==> src/rtl/div_pkg.sv <==
// div_pkg: shared FSM state encoding and two's-complement helpers for seq_divider
package div_pkg;
  localparam logic [1:0] IDLE    = 2'd0;
  localparam logic [1:0] ITER    = 2'd1;
  localparam logic [1:0] CORRECT = 2'd2;
  localparam logic [1:0] DONE    = 2'd3;
  // Helpers work on a wide container; callers zero-extend in and truncate out,
  // which yields the correct WIDTH-bit two's-complement result.
  localparam int MAX_W = 128;
  function automatic logic [MAX_W-1:0] neg_w(input logic [MAX_W-1:0] x);
    return -x;
  endfunction
  // s is the operand's sign bit (already gated by signed mode).
  function automatic logic [MAX_W-1:0] abs_w(input logic [MAX_W-1:0] x, input logic s);
    return s ? neg_w(x) : x;
  endfunction
endpackage

==> src/rtl/nr_addsub_step.sv <==
// nr_addsub_step: one non-restoring step, a_next = sub ? a-m : a+m, q_bit = ~sign(a_next)
//   a, m   : WIDTH+1-bit partial remainder and divisor magnitude
//   sub    : 1 subtracts (previous remainder non-negative), 0 adds
//   a_next : updated partial remainder; q_bit : quotient bit for this step
module nr_addsub_step #(
  parameter int WIDTH = 32
) (
  input  logic [WIDTH:0] a,
  input  logic [WIDTH:0] m,
  input  logic           sub,
  output logic [WIDTH:0] a_next,
  output logic           q_bit
);
  always_comb begin
    a_next = sub ? a - m : a + m;
    q_bit  = ~a_next[WIDTH];
  end
endmodule

==> src/rtl/seq_divider.sv <==
// seq_divider: radix-2 non-restoring divider with signed/unsigned mode and start/busy/done handshake
//   clk, rst_b            : clock, asynchronous active-low reset
//   start, signed_mode    : request and operand mode, sampled in IDLE or DONE
//   dividend, divisor     : operands, sampled with start
//   busy, done            : busy through ITER/CORRECT, done pulses one cycle in DONE
//   quotient, remainder   : results, held until the next accepted start
//   div_by_zero, overflow : divisor==0 and signed MIN/-1 flags, valid with done
module seq_divider
  import div_pkg::*;
#(
  parameter int WIDTH = 32,
  parameter int CNT_W = $clog2(WIDTH)
) (
  input  logic             clk,
  input  logic             rst_b,
  input  logic             start,
  input  logic             signed_mode,
  input  logic [WIDTH-1:0] dividend,
  input  logic [WIDTH-1:0] divisor,
  output logic             busy,
  output logic             done,
  output logic [WIDTH-1:0] quotient,
  output logic [WIDTH-1:0] remainder,
  output logic             div_by_zero,
  output logic             overflow
);
  localparam logic [WIDTH-1:0] MIN = {1'b1, {(WIDTH-1){1'b0}}};
  logic [1:0]       state;
  logic [CNT_W-1:0] cnt;
  logic [WIDTH:0]   a, m, a_op, a_step;
  logic [WIDTH-1:0] q, dd_mag, dv_mag, q_fix, r_mag, r_fix;
  logic             neg_q, neg_r, q_bit, accept, zero_in, ovf_in, dd_s, dv_s;
  always_comb begin
    accept  = start && (state == IDLE || state == DONE);
    zero_in = divisor == '0;
    ovf_in  = signed_mode && dividend == MIN && divisor == '1;
    dd_s    = signed_mode & dividend[WIDTH-1];
    dv_s    = signed_mode & divisor[WIDTH-1];
    dd_mag  = WIDTH'(abs_w(MAX_W'(dividend), dd_s));
    dv_mag  = WIDTH'(abs_w(MAX_W'(divisor), dv_s));
    // The step unit shifts {A,Q} during ITER and does the restoring add in CORRECT.
    a_op    = (state == ITER) ? {a[WIDTH-1:0], q[WIDTH-1]} : a;
    r_mag   = a[WIDTH] ? a_step[WIDTH-1:0] : a[WIDTH-1:0];
    q_fix   = neg_q ? WIDTH'(neg_w(MAX_W'(q))) : q;
    r_fix   = neg_r ? WIDTH'(neg_w(MAX_W'(r_mag))) : r_mag;
    busy    = state == ITER || state == CORRECT;
    done    = state == DONE;
  end
  nr_addsub_step #(.WIDTH(WIDTH)) u_step (
    .a      (a_op),
    .m      (m),
    .sub    (~a[WIDTH]),
    .a_next (a_step),
    .q_bit  (q_bit)
  );
  always_ff @(posedge clk or negedge rst_b) begin
    if (!rst_b) begin
      state       <= IDLE;
      cnt         <= '0;
      a           <= '0;
      m           <= '0;
      q           <= '0;
      neg_q       <= 1'b0;
      neg_r       <= 1'b0;
      quotient    <= '0;
      remainder   <= '0;
      div_by_zero <= 1'b0;
      overflow    <= 1'b0;
    end else if (accept) begin
      div_by_zero <= zero_in;
      overflow    <= !zero_in && ovf_in;
      if (zero_in) begin
        quotient  <= '1;
        remainder <= dividend;
        state     <= DONE;
      end else if (ovf_in) begin
        quotient  <= MIN;
        remainder <= '0;
        state     <= DONE;
      end else begin
        a     <= '0;
        q     <= dd_mag;
        m     <= {1'b0, dv_mag};
        neg_q <= dd_s ^ dv_s;
        neg_r <= dd_s;
        cnt   <= '0;
        state <= ITER;
      end
    end else if (state == ITER) begin
      a     <= a_step;
      q     <= {q[WIDTH-2:0], q_bit};
      cnt   <= cnt + CNT_W'(1);
      state <= (cnt == CNT_W'(WIDTH-1)) ? CORRECT : ITER;
    end else if (state == CORRECT) begin
      quotient  <= q_fix;
      remainder <= r_fix;
      state     <= DONE;
    end else if (state == DONE) begin
      state <= IDLE;
    end
  end
endmodule

==> config.mk <==
export PLATFORM = ihp-sg13g2
export DESIGN_NAME = seq_divider
export DESIGN_NICKNAME = d
export VERILOG_FILES = /design/src/rtl/div_pkg.sv /design/src/rtl/nr_addsub_step.sv /design/src/rtl/seq_divider.sv
export SDC_FILE = /design/constraint.sdc
export NUM_CORES = 1
export LEC_CHECK = 0
export BUFFER_PORTS_ARGS = -buffer_cell sg13g2_buf_1
export CORE_ASPECT_RATIO = 0.6
export CORE_MARGIN = 22
export CORE_UTILIZATION = 45
export CTS_BUF_LIST = sg13g2_buf_4
export DETAILED_ROUTE_END_ITERATION = 8
export SETUP_SLACK_MARGIN = 0.5
export SYNTH_ARGS = -nofsm -noshare
export SYNTH_HDL_FRONTEND = slang
export SYNTH_SLANG_ARGS = --single-unit
==> constraint.sdc <==
create_clock -name clk -period 4.8 [get_ports clk]
set_input_delay 0.72 -clock clk [delete_from_list [all_inputs] [get_ports clk]]
set_output_delay 0.72 -clock clk [all_outputs]
set_load 0.01 [all_outputs]
==> Word-level counts from Yosys, hierarchy flattened <==
Cells that the tools add are included.
{ "word_totals": {"ff_bits": 172, "input_bits": 68, "out_inout_bits": 68, "word_cells": 85} }
{ "op_classes": {"addsub": 7, "n_eq_ne": 10, "n_mux": 36, "bitwise": 6, "reduce_logical": 15} }
{ "ops": {"columns": ["operator", "n"], "rows": [
  ["two-way mux 32 bit", 19],
  ["two-way mux 33 bit", 6],
  ["negation 32 bit", 4],
  ["== test 32 bit (second input constant)", 2],
  ["adder 33 x 32 -> 33 bit", 1],
  ["subtractor 33 x 32 -> 33 bit", 1],
  ["logical NOT 32 bit", 1],
  ["two-way mux 5 bit", 4],
  ["two-way mux 2 bit", 7],
  ["AND reduction 3 bit", 3],
  ["inequality test 2 bit (second input constant)", 3],
  ["adder 5 x 1 -> 5 bit (second input constant)", 1],
  ["== test 5 bit (second input constant)", 1],
  ["== test 2 bit (second input constant)", 2],
  ["logical AND 1 bit", 4],
  ["nonzero test 2 bit", 2],
  ["nonzero test 4 bit", 1],
  ["inequality test 3 x 1 -> 1 bit (second input constant)", 1],
  ["NOT 1 bit", 3],
  ["AND 1 bit", 2],
  ["== test 2 x 1 -> 1 bit (second input constant)", 1],
  ["logical NOT 2 bit", 1],
  ["logical OR 1 bit", 2],
  ["logical NOT 1 bit", 1],
  ["bitwise XOR 1 bit", 1]
]} }

==> Logic depth before layout (Yosys ltp) <==
Gate-level depths: netlist (run 1).
{ "depth": {"depth_word": 10, "mapped_depth": 26} }

==> Hierarchy <==
Synthesis (run 1) repeated with hierarchy kept, for this count alone.
{ "unflattened": {"cells_unflattened": 2042, "hier_area_um2": 27099.6} }
{ "by_module_without_submodules": {"columns": ["module", "n_inst", "cells_per_inst", "area_per_inst_um2"], "rows": [
  ["seq_divider", 1, 1367, 20214.6],
  ["nr_addsub_step", 1, 675, 6884.9]
]} }

==> Worst setup path after synthesis (run 1) <==
OpenSTA, ideal clock, no wires.
{ "synth_timing": {"kind": "in2reg", "startpoint": "in dividend[3]", "endpoint": "reg remainder[31]", "setup_time_ps": 127, "t_arrival_ps": 3577, "path_slack_ps": 1095, "stages": 26, "n_path_buf": 10, "path_cell_list": "buf_2 or4_1 nor3_2 nand3_1 buf_2 or4_1 or2_1 buf_1 or4_1 buf_1 or4_1 buf_1 or4_1 buf_1 nor4_2 nand2b_1 or3_1 buf_1 nor3_2 or2_1 buf_2 o21ai_1 buf_4 buf_4 a221oi_1 nand3b_1"} }
{ "synth_via": {"elab_chain_len": 5} }
{ "synth_rtl": {"columns": ["element", "line_no", "rtl"], "rows": [
  ["start, declared", "seq_divider.sv:18", "input logic [WIDTH-1:0] dividend,"],
  ["== test 32 bit", "seq_divider.sv:36", "ovf_in = signed_mode && dividend == MIN && divisor == '1;"],
  ["logical AND 1 bit (2 in a row)", "seq_divider.sv:36", null],
  ["inequality test 3 x 1 -> 1 bit (no line)", null, null],
  ["AND reduction 3 bit (no line)", null, null],
  ["end signal, assigned", "seq_divider.sv:74", "remainder <= dividend;"],
  ["end signal, assigned", "seq_divider.sv:96", "remainder <= r_fix;"],
  ["end, declared", "seq_divider.sv:23", "output logic [WIDTH-1:0] remainder,"]
]} }
No other way between the ends.
A chain may end at the register's enable or synchronous reset.

==> Worst setup path after layout (run 1) <==
{ "layout_timing": {"startpoint": "in dividend[2]", "endpoint": "reg remainder[1]"} }
Same word-level chain as after synthesis.

==> metrics.txt, run 1 <==
fraction of layout cells with a size suffix above 1=3.126%; Worst setup EP type=register; Max H-tree Level=5; post-synth top area share=27.94%; Worst Setup Start Kind=primary input; number of I/O pins=136; Crit Reg-Reg Startpoint=m[0]$_DFFE_PN0P_; crit-path max FO=8; CTS Buffer Depth=3; DR DRC count=0; Slowest cell on crit path=o21ai_1; Core Footprint=65670 µm²; worst min path class=register to register; Slew HR=78.54%; number of global-route vias before repair=16488; syn nets=2481; global-route wire length before repair=111700 µm; Final Max Tran Viols=0; Root Buffer=buf_4; R2R setup slack=0.88 ns; failing checks=fanout limit; DR vias=16513; DRT Pass-1 Iters=5; R2R Path End=remainder[30]$_DFFE_PN0P_; tapcells inserted=0; # rows=52; CTS tree=done; ant diodes=0; average vias per placed instance=6.618; synth cell count leaders=331 x o21ai_1, 300 x nand2_1, 225 x buf_1; Worst Skew=0.02074 ns; register area=8426 µm²; Yosys warnings=1; hold endpoint=remainder[2]$_DFFE_PN0P_; GRT Residual Overflow=0; Worst path max stage delay=0.32 ns; dpl hpwl=58990 µm; Layout area overhead=1.624%; Worst-path clk slew=0.05 ns; Final Hold Viols=0; clock latency on the worst-skew pair=0.43 ns; die width=378.2 µm; maxcap violations=0; final worst path period share=82.27%; most frequent cell after synthesis=o21ai_1; wire length per cell=28.93 µm; Port Buffers=135; endpoints failing setup=0; DP Worst Slack=0.4884 ns; run status=finished, violations left; Post-Route Setup TNS=0 ns; register area share after synthesis=27.94%; die height=244.5 µm; total die area=92490 µm²; Initial Utilization=45.93%; DRT iter0 DRCs=994; worst path cell trace=buf_1, or4_1, nor3_2, nand3_1, or4_1, or2_1, or4_1, or4_1, or4_1, nor4_2, nand2b_1, or3_1, nor3_2, or2_1, o21ai_1, buf_1, buf_1, o21ai_1; CTS Sinks=172; multi-input combinational cell area=18310 µm²; layout filler cell count=4098; hold_sp=remainder[2]$_DFFE_PN0P_; Total GRT Usage=10.05%; post-synthesis cell type count=36; CP Data Arrival Time=4.24 ns; Syn Std Cell Area=30160 µm²; Routed Antenna Nets=0; critical path class=primary input to register; cell with the most instances on the worst path=or4_1; RSZ-0062 raised after global routing=false; total CTS buffers=49; FMAX=0.2532 GHz; Routability Congestion=0.5076; Post-Syn Instances=2413; antenna violations before repair=0; clock period minus worst slack=3.949 ns; Yosys reg bits=172; Top FF cell, synth=dfrbpq_1; pin count of the biggest net entering global routing=17; R2R depth=18; synthesized area per cell=12.50 µm²; ranking of synthesized cells by area=dfrbpq_1 28%, o21ai_1 10%, xnor2_1 7.6%, nand2_1 7.2%, buf_1 5.4%; NumNets Final=2553; WHS Path Cells=2; dominant cell type by area after synthesis=dfrbpq_1; final wirelength=72190 µm; worst setup margin=0.8509 ns; slew at the pin closest to its max-slew limit=0.5380 ns; max-fanout violation count=1; CP required=5.09 ns
-- per-layer routing --
metal / track usage (%) / wire (µm) / part of all wire (%)
Metal5: 0 / 74 / 0.10
Metal2: 22.79 / 34450 / 48
Metal4: 0.09362 / 2273 / 3.1
Metal3: 17.84 / 35390 / 49
-- registers in the layout (all words and copies together), names as in the netlist --
register,count
a,33
m,32
q,32
quotient,32
remainder,32
cnt,5
state,2
div_by_zero,1
neg_q,1
neg_r,1
overflow,1
-- area by class of cell --
class	instances	area share, %
repair buffers	367	8.820
inverters	80	1.421
clock buffers	49	2.320
flip-flops and latches	172	27.49
clock inverters	12	0.2131
multi-input cells	1815	59.74
-- placed cells by master (no fill, tap or decap) --
master / n
nand3_1: 49
xor2_1: 67
nor2_2: 1
nand3b_1: 10
buf_4: 50
mux2_1: 41
o21ai_1: 331
xnor2_1: 158
buf_2: 9
nor4_1: 19
and4_1: 17
dfrbpq_1: 172
or3_1: 23
nor2b_1: 25
nor2_1: 164
a22oi_1: 73
nand4_1: 27
buf_8: 1
and3_1: 18
or2_1: 32
nor4_2: 6
buf_1: 356
and2_1: 50
or4_1: 13
nor2b_2: 1
a21oi_1: 173
and3_2: 1
nand2_2: 1
a21o_1: 38
inv_1: 92
a221oi_1: 45
nand2b_2: 1
nor3_2: 7
nand2_1: 300
nor3_1: 80
nand2b_1: 44
-- repair_timing --
action                                  4_1_cts  5_1_grt
setup buffers                                 0       11
endpoints found under the setup margin        0        5
gates resized for setup                       0        0
hold buffers                                  0        0
hold endpoints to repair                      0        0
-- worst max-delay path by stage --
stage,start,end,cells past startpoint
finish,dividend[2],remainder[1]$_DFFE_PN0P_,18
global route,a[32]$_DFFE_PN0P_,remainder[29]$_DFFE_PN0P_,19
CTS,a[32]$_DFFE_PN0P_,remainder[29]$_DFFE_PN0P_,18
detailed placement,dividend[3],remainder[1]$_DFFE_PN0P_,18
global placement,dividend[3],remainder[3]$_DFFE_PN0P_,19
floorplan,dividend[3],remainder[31]$_DFFE_PN0P_,26
-- stage by stage --
step / cell area, µm² / hold WS (ns) / instances / utilization (%)
after floorplan: 30160 / 0.2664 / 2413 / -
after global placement: 29770 / 0.2713 / 2423 / 45.33
after detailed placement: 29770 / 0.2747 / 2423 / 45.33
after CTS: 30540 / 0.2867 / 2484 / 46.51
after global routing: 30650 / 0.3032 / 2495 / 46.68
final: 30650 / 0.2848 / 2495 / 46.68
-- cell families (layout without fill, tap and decap cells) --
kind of cell    count (synthesis)  in the layout  synth area share, %
xor+xnor                      225            225                10.83
simple gates                  889            889                25.86
compound gates                660            660                21.55
mux                            41             41                2.467
flops                         172            172                27.94
buf+inv                       426            508                11.36
-- critical path: cells and delay by family --
| kind | cells | cell delay [ns] |
|---|---|---|
| AND/OR/NAND/NOR | 13 | 2.59 |
| buffers and inverters | 3 | 0.47 |
| AO/OA/AOI/OAI | 2 | 0.45 |
Power of run 1 is not shown: default switching activity piles up to over one toggle a cycle in this logic, so the estimate is an artifact.
==> inputs of run 2 (changes only) <==
Clock period 4.8 ns to 3.83 ns, I/O delays scaled along.
==> run 2 against run 1 <==
Net effect: the run still ends with fanout limit unresolved; cell count increased by 13%; sequential share of layout area decreased by 2.7 points; count of clock-buffer cells in the layout unchanged; via count increased by 11%; highest routed layer unchanged; design area increased by 11%; routed wire length increased by 8.0%; die area unchanged; clock skew decreased by 0.0045 ns; non-clock buffer count increased by 335; register-to-register slack got worse by 0.59 ns.
==> metrics.txt, run 2 (synthesized netlist as in run 1, its figures left out) <==
run status=finished, violations left; failing checks=fanout limit; final wirelength=77980 µm (+8.0%); antenna violations before repair=0 (unchanged); Initial Utilization=45.93% (unchanged); Crit path buffers/inverters=17 (+14); Post-Route Setup TNS=0 ns (unchanged); GRT Residual Overflow=0 (unchanged); Util after Layout=51.90% (+5.2 points); DR DRC count=0 (unchanged); max-fanout violation count=1 (unchanged); Worst Setup Start Kind=register; Routed Antenna Nets=0 (unchanged); DR vias=18269 (+11%); global-route wire length before repair=114600 µm (+2.6%); commonest non-fill, non-tap cell in the layout=buf_1; Routability Congestion=0.5077 (about the same); pin count of the biggest net entering global routing=17 (unchanged); slew at the pin closest to its max-slew limit=0.3809 ns (-0.1571 ns); CTS tree=done; final worst path period share=92.43%; DRT Pass-1 Iters=5 (unchanged); CTS Sinks=172 (unchanged); Worst-path clk slew=0.05 ns (about the same); Slew HR=84.81% (+6.3 points); Final Hold Viols=0 (unchanged); clock period minus worst slack=3.540 ns; CP Data Arrival Time=3.82 ns (-0.42 ns); Slowest cell on crit path=o21ai_1; Metal2 wire length=36780 µm (+6.7%); ant diodes=0 (unchanged); average vias per placed instance=6.455 (-2.5%); wire length per cell=27.55 µm (-4.8%); Total GRT Usage=10.35% (+0.29 points); CP delay by family, top=buffers and inverters; Final Max Tran Viols=0 (unchanged); total die area=92490 µm² (unchanged); Routed Metal4 length=4433 µm (+95%); tapcells inserted=0 (unchanged); Worst Skew=0.01619 ns (-0.004546 ns); Max H-tree Level=5 (unchanged); Core Footprint=65670 µm² (unchanged); number of I/O pins=136 (unchanged); Layout area overhead=12.99%; number of global-route vias before repair=17073 (+3.5%); Port Buffers=135 (unchanged); clock latency on the worst-skew pair=0.43 ns (about the same); total CTS buffers=49 (unchanged); # rows=52 (unchanged); endpoints failing setup=0 (unchanged); maxcap violations=0 (unchanged); Worst setup EP type=register; DRT iter0 DRCs=1198 (+21%); fraction of layout cells with a size suffix above 1=9.717% (+6.6 points); layout filler cell count=3877 (-5.4%); Biggest register=a; max reg flops=33 (unchanged); die width=378.2 µm (unchanged); crit-path max FO=6 (-2); dpl hpwl=59900 µm (+1.5%); FMAX=0.2825 GHz; CTS Hold Bufs=0 (unchanged); die height=244.5 µm (unchanged); Root Buffer=buf_4; Detail Route Metal3 WL=36720 µm (+3.8%); worst min path class=register to register; most frequent cells in the layout=596 x buf_1, 331 x o21ai_1, 262 x nand2_1; cell with the most instances on the worst path=buf_1; CTS Buffer Depth=3 (unchanged); NumNets Final=2888 (+13%); RSZ-0062 raised after global routing=true; critical path class=register to register; CP required=4.11 ns (-0.98 ns); Worst path max stage delay=0.22 ns (-0.10 ns)
## run 2: cell types whose count changed in the layout (fill, tap and decap cells not counted), sizes merged
cell / delta
buf: +335
## run 2: metrics by stage
step | hold WS [ns] | instances | worst slack, ns | area, µm²
after floorplan | 0.2664 | 2413 | 0.3202 | 30660
after global placement | 0.2713 | 2508 | 0.1173 | 30690
after detailed placement | 0.2743 | 2508 | 0.01648 | 30690
after CTS | 0.2866 | 2639 | 0.4989 | 32180
after global routing | 0.2976 | 2830 | 0.08420 | 34080
final | 0.2809 | 2830 | 0.2901 | 34080
## run 2: worst reg2reg max path, delay by kind of cell, from the launching register on
family | cells | stage delay [ns]
AO/OA/AOI/OAI | 8 | 0.93
XOR/XNOR | 2 | 0.28
buffers and inverters | 17 | 1.44
flip-flops | 1 | 0.20
multiplexers | 1 | 0.21
AND/OR/NAND/NOR | 2 | 0.34
## run 2: cell type report
cell class | instances | area [µm²] | area share, %
multi-input cells | 1815 | 18710 | 54.91
flip-flops and latches | 172 | 8441 | 24.77
clock inverters | 12 | 65.32 | 0.1917
inverters | 80 | 437.3 | 1.283
repair buffers | 702 | 5714 | 16.76
clock buffers | 49 | 711.2 | 2.087
## run 2: repair_timing
| action | CTS | global route |
|---|---|---|
| gates resized for setup | 47 | 101 |
| setup buffers | 70 | 191 |
| endpoints found under the setup margin | 26 | 151 |
| pin swaps | 46 | 107 |
## run 2: layer usage
| metal | track usage [%] | up-vias | share of wire [%] |
|---|---|---|---|
| Metal4 | 0.2621 | 8 | 5.7 |
| Metal2 | 23.73 | 8398 | 47 |
| Metal1 | - | 9090 | - |
| Metal3 | 18.01 | 773 | 47 |
| Metal5 | 0.01099 | - | 0.056 |
## run 2: worst paths after layout
path	startpoint	end	slack [ns]	depth (start not counted)
max	state[0]$_DFFE_PN0P_	remainder[19]$_DFFE_PN0P_	0.29	30
min	quotient[5]$_DFFE_PN0P_	quotient[5]$_DFFE_PN0P_	0.28	2
max reg2reg	state[0]$_DFFE_PN0P_	remainder[19]$_DFFE_PN0P_	0.29	30
min reg2reg	quotient[5]$_DFFE_PN0P_	quotient[5]$_DFFE_PN0P_	0.28	2
max in group asynchronous	rst_b	m[6]$_DFFE_PN0P_	2.42	5
min in group asynchronous	rst_b	quotient[23]$_DFFE_PN0P_	0.50	1
Power of run 2 is left out for the same reason.
==> inputs of run 3 (changes only) <==
==> constraint.sdc (replaced) <==
create_clock -name clk -period 3.83 [get_ports clk]
set_input_delay 1.149 -clock clk [delete_from_list [all_inputs] [get_ports clk]]
set_output_delay 1.149 -clock clk [all_outputs]
set_load 0.01 [all_outputs]
==> run 3 against run 2 <==
Net effect: the run ends with fanout limit, setup timing unresolved; via count decreased by 3.1%; count of clock-buffer cells in the layout unchanged; critical path depth increased by 9; sequential share of layout area decreased by 0.70 points; clock skew increased by 0.0070 ns; routed wire length decreased by 2.1%; global-route usage increased by 0.17 points; cell count decreased by 4.1%; register-to-register slack got worse by 0.03 ns; hold slack improved by 0.0032 ns; worst setup slack got worse by 0.29 ns; sequential cell count unchanged.
==> metrics.txt, run 3 (synthesized netlist as in run 1, its figures left out) <==
DR DRC count=0 (unchanged); Worst path max stage delay=0.23 ns (about the same); Fin Hold WS=0.2841 ns (+0.003237 ns); average vias per placed instance=6.525 (+1.1%); Total GRT Usage=10.52% (+0.17 points); wire length per cell=28.14 µm (+2.1%); Detail Route Metal3 WL=35970 µm (-2.1%); clock latency on the worst-skew pair=0.43 ns (about the same); CP Data Arrival Time=4.13 ns (+0.31 ns); Root Buffer=buf_4; tapcells inserted=0 (unchanged); max reg flops=33 (unchanged); CP required=4.13 ns (+0.02 ns); DR vias=17709 (-3.1%); global-route wire length before repair=116600 µm (+1.8%); die width=378.2 µm (unchanged); Port Buffers=135 (unchanged); cell with the most instances on the worst path=buf_1; total die area=92490 µm² (unchanged); critical path class=primary input to register; number of I/O pins=136 (unchanged); max-fanout violation count=1 (unchanged); CTS Buffer Depth=3 (unchanged); # rows=52 (unchanged); NumNets Final=2772 (-4.0%); final wirelength=76380 µm (-2.1%); pin count of the biggest net entering global routing=17 (unchanged); Routed Antenna Nets=0 (unchanged); Worst Skew=0.02320 ns (+0.007006 ns); DRT Pass-1 Iters=5 (unchanged); placed cell areas=31500 µm² (+2.6%); Worst Setup Start Kind=primary input; FMAX=0.2609 GHz (-7.7%); clock period minus worst slack=3.834 ns (+0.2936 ns); number of global-route vias before repair=17351 (+1.6%); Worst setup EP type=register; DRT iter0 DRCs=1033 (-14%); failing checks=fanout limit, setup timing; die height=244.5 µm (unchanged); post-route insts no fill=2714 (-4.1%); dpl hpwl=60920 µm (+1.7%); Core Footprint=65670 µm² (unchanged); maxcap violations=0 (unchanged); Max H-tree Level=5 (unchanged); fraction of layout cells with a size suffix above 1=10.24% (+0.53 points); CTS Sinks=172 (unchanged); run status=finished, violations left; Slowest cell on crit path=or4_1; total CTS buffers=49 (unchanged); Final Hold Viols=0 (unchanged); antenna violations before repair=0 (unchanged); placed insts=2577 (+2.8%); crit-path max FO=4 (-2); RSZ-0062 raised after global routing=true; Layout area overhead=16.07%; GRT Residual Overflow=0 (unchanged); Metal2 wire length=37080 µm (+0.81%); final worst path period share=100.1% (+7.7 points); post-route cell area=35010 µm² (+2.7%); Slew HR=82.30% (-2.5 points); Initial Utilization=45.93% (unchanged); commonest non-fill, non-tap cell in the layout=buf_1; most frequent cells in the layout=469 x buf_1, 331 x o21ai_1, 221 x nand2_1; CTS tree=done; Routed Metal4 length=3289 µm (-26%); Worst-path clk slew=0.04 ns (about the same); Routability Congestion=0.4963 (-2.2%); Final Max Tran Viols=0 (unchanged); endpoints failing setup=1 (+1); slew at the pin closest to its max-slew limit=0.4439 ns (+0.06295 ns); worst min path class=register to register; worst setup margin=-0.003558 ns (-0.2936 ns); ant diodes=0 (unchanged); Biggest register=a
-- run 3: changes by cell type in the layout (fill, tap and decap cells not counted), moves of 6 or more --
cell      previous run  this run
buf_4               62        53
buf_1              596       469
buf_2               70        35
buf_8               22        28
dfrbpq_2             8         0
nand2_1            262       221
mux2_2              10         0
nand2_2             39        80
a21oi_1            153       169
dfrbpq_1           164       172
mux2_1              31        41
buf_16               1        50
a21oi_2             20         4
-- run 3: timing repair --
action	4_1_cts	5_1_grt
resized for setup	81	133
pin swaps	28	57
setup buffers	55	21
endpoints found under the setup margin	169	170
hold buffers	0	0
-- run 3: worst paths after layout --
path                       slack [ns]                       from                        end  cells after the start
setup / recovery               -0.004                dividend[1]           q[9]$_DFFE_PN0P_                     39
hold / removal                   0.28  remainder[24]$_DFFE_PN0P_  remainder[24]$_DFFE_PN0P_                      2
setup reg to reg                 0.26           m[2]$_DFFE_PN0P_  remainder[29]$_DFFE_PN0P_                     20
hold reg to reg                  0.28  remainder[24]$_DFFE_PN0P_  remainder[24]$_DFFE_PN0P_                      2
max in group asynchronous        1.91                      rst_b          neg_r$_DFFE_PN0P_                      4
min in group asynchronous        1.30                      rst_b  remainder[24]$_DFFE_PN0P_                      2
-- run 3: per-stage QoR --
step / util [%] / setup WS (ns) / TNS (ns)
2_1_floorplan: - / -0.2531 / -20.91
3_3_place_gp: 47.97 / -0.1908 / -20.03
3_5_place_dp: 47.97 / -0.2720 / -30.81
4_1_cts: 50.85 / 0.2199 / 0
5_1_grt: 53.32 / -0.1586 / -7.057
6_report: 53.32 / -0.003558 / -0.003558
-- run 3: final cells by class --
cell class | count | area [µm²]
Fill cell | 3805 | 30660
Multi-Input combinational cell | 1815 | 18660
Sequential cell | 172 | 8426
Timing Repair Buffer | 586 | 6708
Clock buffer | 49 | 711.2
Inverter | 80 | 437.3
Clock inverter | 12 | 65.32
-- run 3: metal layers --
layer / global-route usage, % / vias up / part of all wire [%]
Metal5: 0 / - / 0.056
Metal3: 18.03 / 647 / 47
Metal2: 24.64 / 8183 / 49
Metal1: - / 8870 / -
Metal4: 0.1217 / 9 / 4.3
-- run 3: worst max-delay path, delay by kind of cell --
| family | cells | cell delay, ns |
|---|---|---|
| compound gates | 3 | 0.26 |
| buf+inv | 31 | 2.01 |
| xor+xnor | 1 | 0.14 |
| simple gates | 4 | 0.54 |
Power of run 3 is left out for the same reason.
